--- src/rtl/rast_pipe_pkg.sv ---
// rast_pipe_pkg: default shape constants shared by the rasterizer pipeline registers
package rast_pipe_pkg;
  localparam int SIGFIG = 24;
  localparam int RADIX = 10;
  localparam int VERTS = 3;
  localparam int AXIS = 3;
  localparam int COLORS = 3;
endpackage

--- src/rtl/dff_pipe_array_if.sv ---
// dff_pipe_array_if: enable plus 2-D data in/out bundle for the pipeline delay line
interface dff_pipe_array_if
  import rast_pipe_pkg::*;
#(
  parameter int WIDTH = SIGFIG,
  parameter int ARRAY_SIZE1 = VERTS,
  parameter int ARRAY_SIZE2 = AXIS
);
  logic en;
  logic [WIDTH-1:0] in [ARRAY_SIZE1][ARRAY_SIZE2];
  logic [WIDTH-1:0] out [ARRAY_SIZE1][ARRAY_SIZE2];
  modport master (output en, in, input out);
  modport slave (input en, in, output out);
endinterface

--- src/rtl/dff2.sv ---
// dff2: 1-D form of dff_pipe_array (1 x ARRAY_SIZE array)
module dff2 #(
  parameter int WIDTH = 24,
  parameter int ARRAY_SIZE = 3,
  parameter int PIPE_DEPTH = 1,
  parameter bit RETIME_STATUS = 1'b0
) (
  input  logic             clk,
  input  logic             reset,
  input  logic             en,
  input  logic [WIDTH-1:0] in [ARRAY_SIZE],
  output logic [WIDTH-1:0] out [ARRAY_SIZE]
);
  dff_pipe_array_if #(.WIDTH(WIDTH), .ARRAY_SIZE1(1), .ARRAY_SIZE2(ARRAY_SIZE)) b ();
  assign b.en = en;
  assign b.in[0] = in;
  assign out = b.out[0];
  dff_pipe_array #(
    .WIDTH(WIDTH), .ARRAY_SIZE1(1), .ARRAY_SIZE2(ARRAY_SIZE),
    .PIPE_DEPTH(PIPE_DEPTH), .RETIME_STATUS(RETIME_STATUS)
  ) u_pipe (.clk(clk), .reset(reset), .bus(b.slave));
endmodule

--- src/rtl/dff_stage_elem.sv ---
// dff_stage_elem: one WIDTH-bit stage flop with sync clear, enable and optional retime tag
module dff_stage_elem #(
  parameter int WIDTH = 24,
  parameter bit RETIME_STATUS = 1'b0
) (
  input  logic             clk,
  input  logic             reset,
  input  logic             en,
  input  logic [WIDTH-1:0] d,
  output logic [WIDTH-1:0] q
);
  if (RETIME_STATUS) begin : g_rt
    (* retiming_allowed = "yes" *) logic [WIDTH-1:0] r;
    always_ff @(posedge clk) r <= reset ? '0 : en ? d : r;
    assign q = r;
  end else begin : g_fixed
    logic [WIDTH-1:0] r;
    always_ff @(posedge clk) r <= reset ? '0 : en ? d : r;
    assign q = r;
  end
endmodule

--- src/rtl/dff_pipe_array.sv ---
// dff_pipe_array: delays a 2-D word array by PIPE_DEPTH enabled clocks with sync clear
module dff_pipe_array
  import rast_pipe_pkg::*;
#(
  parameter int WIDTH = SIGFIG,
  parameter int ARRAY_SIZE1 = VERTS,
  parameter int ARRAY_SIZE2 = AXIS,
  parameter int PIPE_DEPTH = 1,
  parameter bit RETIME_STATUS = 1'b0
) (
  input logic clk,
  input logic reset,
  dff_pipe_array_if.slave bus
);
  if (PIPE_DEPTH == 0) begin : g_comb
    logic unused_ctl;
    assign unused_ctl = ^{clk, reset, bus.en};
    assign bus.out = bus.in;
  end else begin : g_pipe
    logic [WIDTH-1:0] stg [1:PIPE_DEPTH][ARRAY_SIZE1][ARRAY_SIZE2];
    for (genvar k = 0; k < PIPE_DEPTH; k++) begin : g_d
      for (genvar i = 0; i < ARRAY_SIZE1; i++) begin : g_i
        for (genvar j = 0; j < ARRAY_SIZE2; j++) begin : g_j
          logic [WIDTH-1:0] d;
          if (k == 0) begin : g_head
            assign d = bus.in[i][j];
          end else begin : g_tail
            assign d = stg[k][i][j];
          end
          dff_stage_elem #(.WIDTH(WIDTH), .RETIME_STATUS(RETIME_STATUS)) u_elem (
            .clk(clk), .reset(reset), .en(bus.en), .d(d), .q(stg[k+1][i][j])
          );
        end
      end
    end
    assign bus.out = stg[PIPE_DEPTH];
  end
endmodule

--- config.mk ---
export PLATFORM = asap7
export DESIGN_NAME = dff2
export DESIGN_NICKNAME = d
export VERILOG_FILES = /design/src/rtl/rast_pipe_pkg.sv /design/src/rtl/dff_pipe_array_if.sv /design/src/rtl/dff2.sv /design/src/rtl/dff_stage_elem.sv /design/src/rtl/dff_pipe_array.sv
export SDC_FILE = /design/constraint.sdc
export NUM_CORES = 1
export LEC_CHECK = 0
export ABC_AREA = 1
export BUFFER_PORTS_ARGS = -buffer_cell BUFx2_ASAP7_75t_R
export CAP_MARGIN = 20
export CORE_MARGIN = 2.5
export CORE_UTILIZATION = 54
export CORNER = TC
export CTS_BUF_LIST = BUFx4_ASAP7_75t_R
export DETAILED_ROUTE_END_ITERATION = 7
export PLACE_DENSITY = 0.87
export SLEW_MARGIN = 20
export SYNTH_ARGS = -nofsm -noshare
export SYNTH_HDL_FRONTEND = slang
export SYNTH_SLANG_ARGS = --single-unit
--- constraint.sdc ---
# times in ps, capacitances in fF
create_clock -name clk -period 120 [get_ports clk]
set_input_delay 12 -clock clk [delete_from_list [all_inputs] [get_ports clk]]
set_output_delay 12 -clock clk [all_outputs]
set_load 0.5 [all_outputs]
==> results.json <==
{
  "largest_reg_flops": 72,
  "synth_compound_area_share_pct": 14.6,
  "min_from": "in[30]",
  "dp_slack_ps": -27.6,
  "grt_pass1_vias": 4952,
  "period_share_pct": 140,
  "whs_ps": 2.68,
  "die_height_um": 15.3,
  "insertedDiodeCount": 0,
  "ctsLongestPathBuffers": 2,
  "rsz0062_at_grt": "true",
  "report.final.slew_viol_count": 0,
  "holdPathEnd": "u_pipe.g_pipe.g_d[0].g_i[0].g_j[1].u_elem.q[6]",
  "power_leakage_nw": 80.5,
  "ys.warnings.count": 1,
  "maxCapViolCount": 0,
  "areaGrowthSynthToFinish_pct": 56.7,
  "die_width_um": 15.3,
  "fin_ws_ps": -48.6,
  "start_kind": "register",
  "portBuffers": 146,
  "synth_nets": 459,
  "ios": 147,
  "max_slew.worst_pin.slew_ps": 73.7,
  "path_class": "register to primary output",
  "startpoint": "u_pipe.g_pipe.g_d[0].g_i[0].g_j[2].u_elem.q[21]",
  "fin_skew_ps": 0,
  "synth-xor-area-share_pct": 0,
  "dieArea_um2": 235,
  "core_area_um2": 102,
  "cts_sinks": 72,
  "synth_comb_area_leader": "simple AND/OR/NAND/NOR gates",
  "cts_tree": "done",
  "grt_max_degree": 37,
  "ys_seq_area_share_pct": 36.5,
  "num_vias": 4746,
  "worst_setup_path_end_kind": "primary output",
  "drc_errors": 0,
  "finalHoldViolCount": 0,
  "nets": 834,
  "r2r-end": "u_pipe.g_pipe.g_d[0].g_i[0].g_j[2].u_elem.q[21]",
  "hold_path_depth": 5,
  "hold_class": "input port to register",
  "row_count": 37,
  "wl_per_cell_um": 2.15,
  "cts_made_buffers": 9,
  "ys_types": 10,
  "yosys.area.top_type": "DFFHQNx1",
  "ant_nets": 0,
  "grt.total_usage_pct": 8.88,
  "routed_wl_mm": 1.81,
  "fin_util_pct": 88.0,
  "final_cell_mix": "BUFx2 (220), BUFx3 (148), NOR2x2 (140)",
  "hpwl_mm": 1.04,
  "r2r_cells": 4,
  "drt_iter0_drc": 85,
  "final_layout_size_suffix_gt1_share_pct": 71.6,
  "reg2reg_from": "u_pipe.g_pipe.g_d[0].g_i[0].g_j[2].u_elem.q[21]",
  "netlist_area_um2": 57.6,
  "cts-root-buf": "BUFx4",
  "reg2reg_slack_ps": -11,
  "yosys.area_share.simple_pct": 36.1,
  "clkTransAtPathRegs_ps": 25,
  "initial_utilization_pct": 56.2,
  "firstDrtPassIters": 4,
  "critical_path_arrival_ps": 157,
  "ir_drop_mv": 8.64,
  "cp.required_ps": 108,
  "fill_cells": 340,
  "grt_pass1_wl_mm": 2.59,
  "clock_latency_ps": 63,
  "status": "finished with violations",
  "ys_seq_elements": 72,
  "postSynthCellCount": 384,
  "synthTopCellsByArea": "DFFHQNx1 (36%), NOR2x2 (35%), OAI21x1 (15%), INVx1 (5.5%), BUFx12f (3.6%)",
  "maxSlewHeadroom_pct": 77.0,
  "place_congestion": 0.528,
  "period_needed_ps": 169,
  "crit_fanout": 2,
  "fin_cells": 838,
  "layout_commonest_cell": "BUFx2",
  "powerDensity_nw_per_um2": 20000,
  "total_power_mw": 1.81,
  "synthAdderAreaFrac_pct": 0,
  "synth_top_area_share_pct": 36.5,
  "violations": "negative setup slack",
  "via_per_inst": 5.66,
  "max_freq_mhz": 5930,
  "grt-ovfl-total": 0,
  "cts_max_level": 3,
  "placedCellCount": 605,
  "setup_violations": 117,
  "postSynthAreaPerCell_um2": 0.150
}
==> critical path, cell delays in order, from the launching register on <==
cell and delay (ps):
DFFHQNx1 57, INVx1 17, BUFx3 20
==> worst max path at each step <==
stage,depth (start not counted),end
detailed placement,5,u_pipe.g_pipe.g_d[0].g_i[0].g_j[1].u_elem.q[8]
floorplan,5,u_pipe.g_pipe.g_d[0].g_i[0].g_j[0].u_elem.q[0]
finish,2,out[21]
global route,2,out[64]
global placement,5,u_pipe.g_pipe.g_d[0].g_i[0].g_j[2].u_elem.q[9]
CTS,2,out[11]
==> final cells by class <==
| class | instances | area [µm²] | area share [%] |
|---|---|---|---|
| clock buffer | 10 | 1.02 | 1.13 |
| clock inverter | 6 | 0.350 | 0.388 |
| inverter | 74 | 3.72 | 4.12 |
| multi-input combinational | 216 | 29.2 | 32.3 |
| sequential | 72 | 21.0 | 23.3 |
| tap | 74 | 2.16 | 2.39 |
| timing repair buffer | 386 | 32.8 | 36.3 |
==> cells by family (layout without fill, tap and decap cells) <==
group           count (synthesis)  count (layout)
compound gates                 72              72
buf+inv                        96             476
flops                          72              72
simple gates                  144             144
==> per-layer routing <==
layer | share of wire (%) | GRT usage [%] | routed length (µm) | up-vias
M7 | 0 | 0 | 0 | -
M6 | 0 | 0 | 0 | 0
M5 | 5.4 | 3.01 | 98 | 0
M4 | 12 | 5.08 | 223 | 80
M3 | 52 | 19.6 | 937 | 312
M2 | 30 | 15.3 | 545 | 2473
M1 | - | - | - | 1881
==> synthesized netlist by cell type (all sizes together) <==
cell type and instances:
NOR2 144, INV 73, DFFHQN 72, OAI21 72
BUF 22, CKINVDC 1
==> power breakdown <==
part | leakage (nW) | internal, mW | switching, mW
registers | 16.4 | 0.754 | 0.0164
clock network | 1.50 | 0.162 | 0.255
logic | 62.6 | 0.324 | 0.297
total | 80.5 | 1.24 | 0.569
==> repair_timing <==
action                                 4_1_cts  5_1_grt
hold buffers                               139        8
setup endpoints to repair                   72      135
endpoints found under the hold margin       72        5
pin swaps                                    0       46
setup buffers                               67       44
resized for setup                           73        2
==> metrics by stage <==
step,TNS [ps],area (µm²)
6_report,-3120,90.2
5_1_grt,-3812,90.2
4_1_cts,-2967,89.3
3_5_place_dp,-1671,70.9
3_3_place_gp,-1588,70.9
2_1_floorplan,0,57.6
No activity file was read; power rests on OpenSTA's default activity.
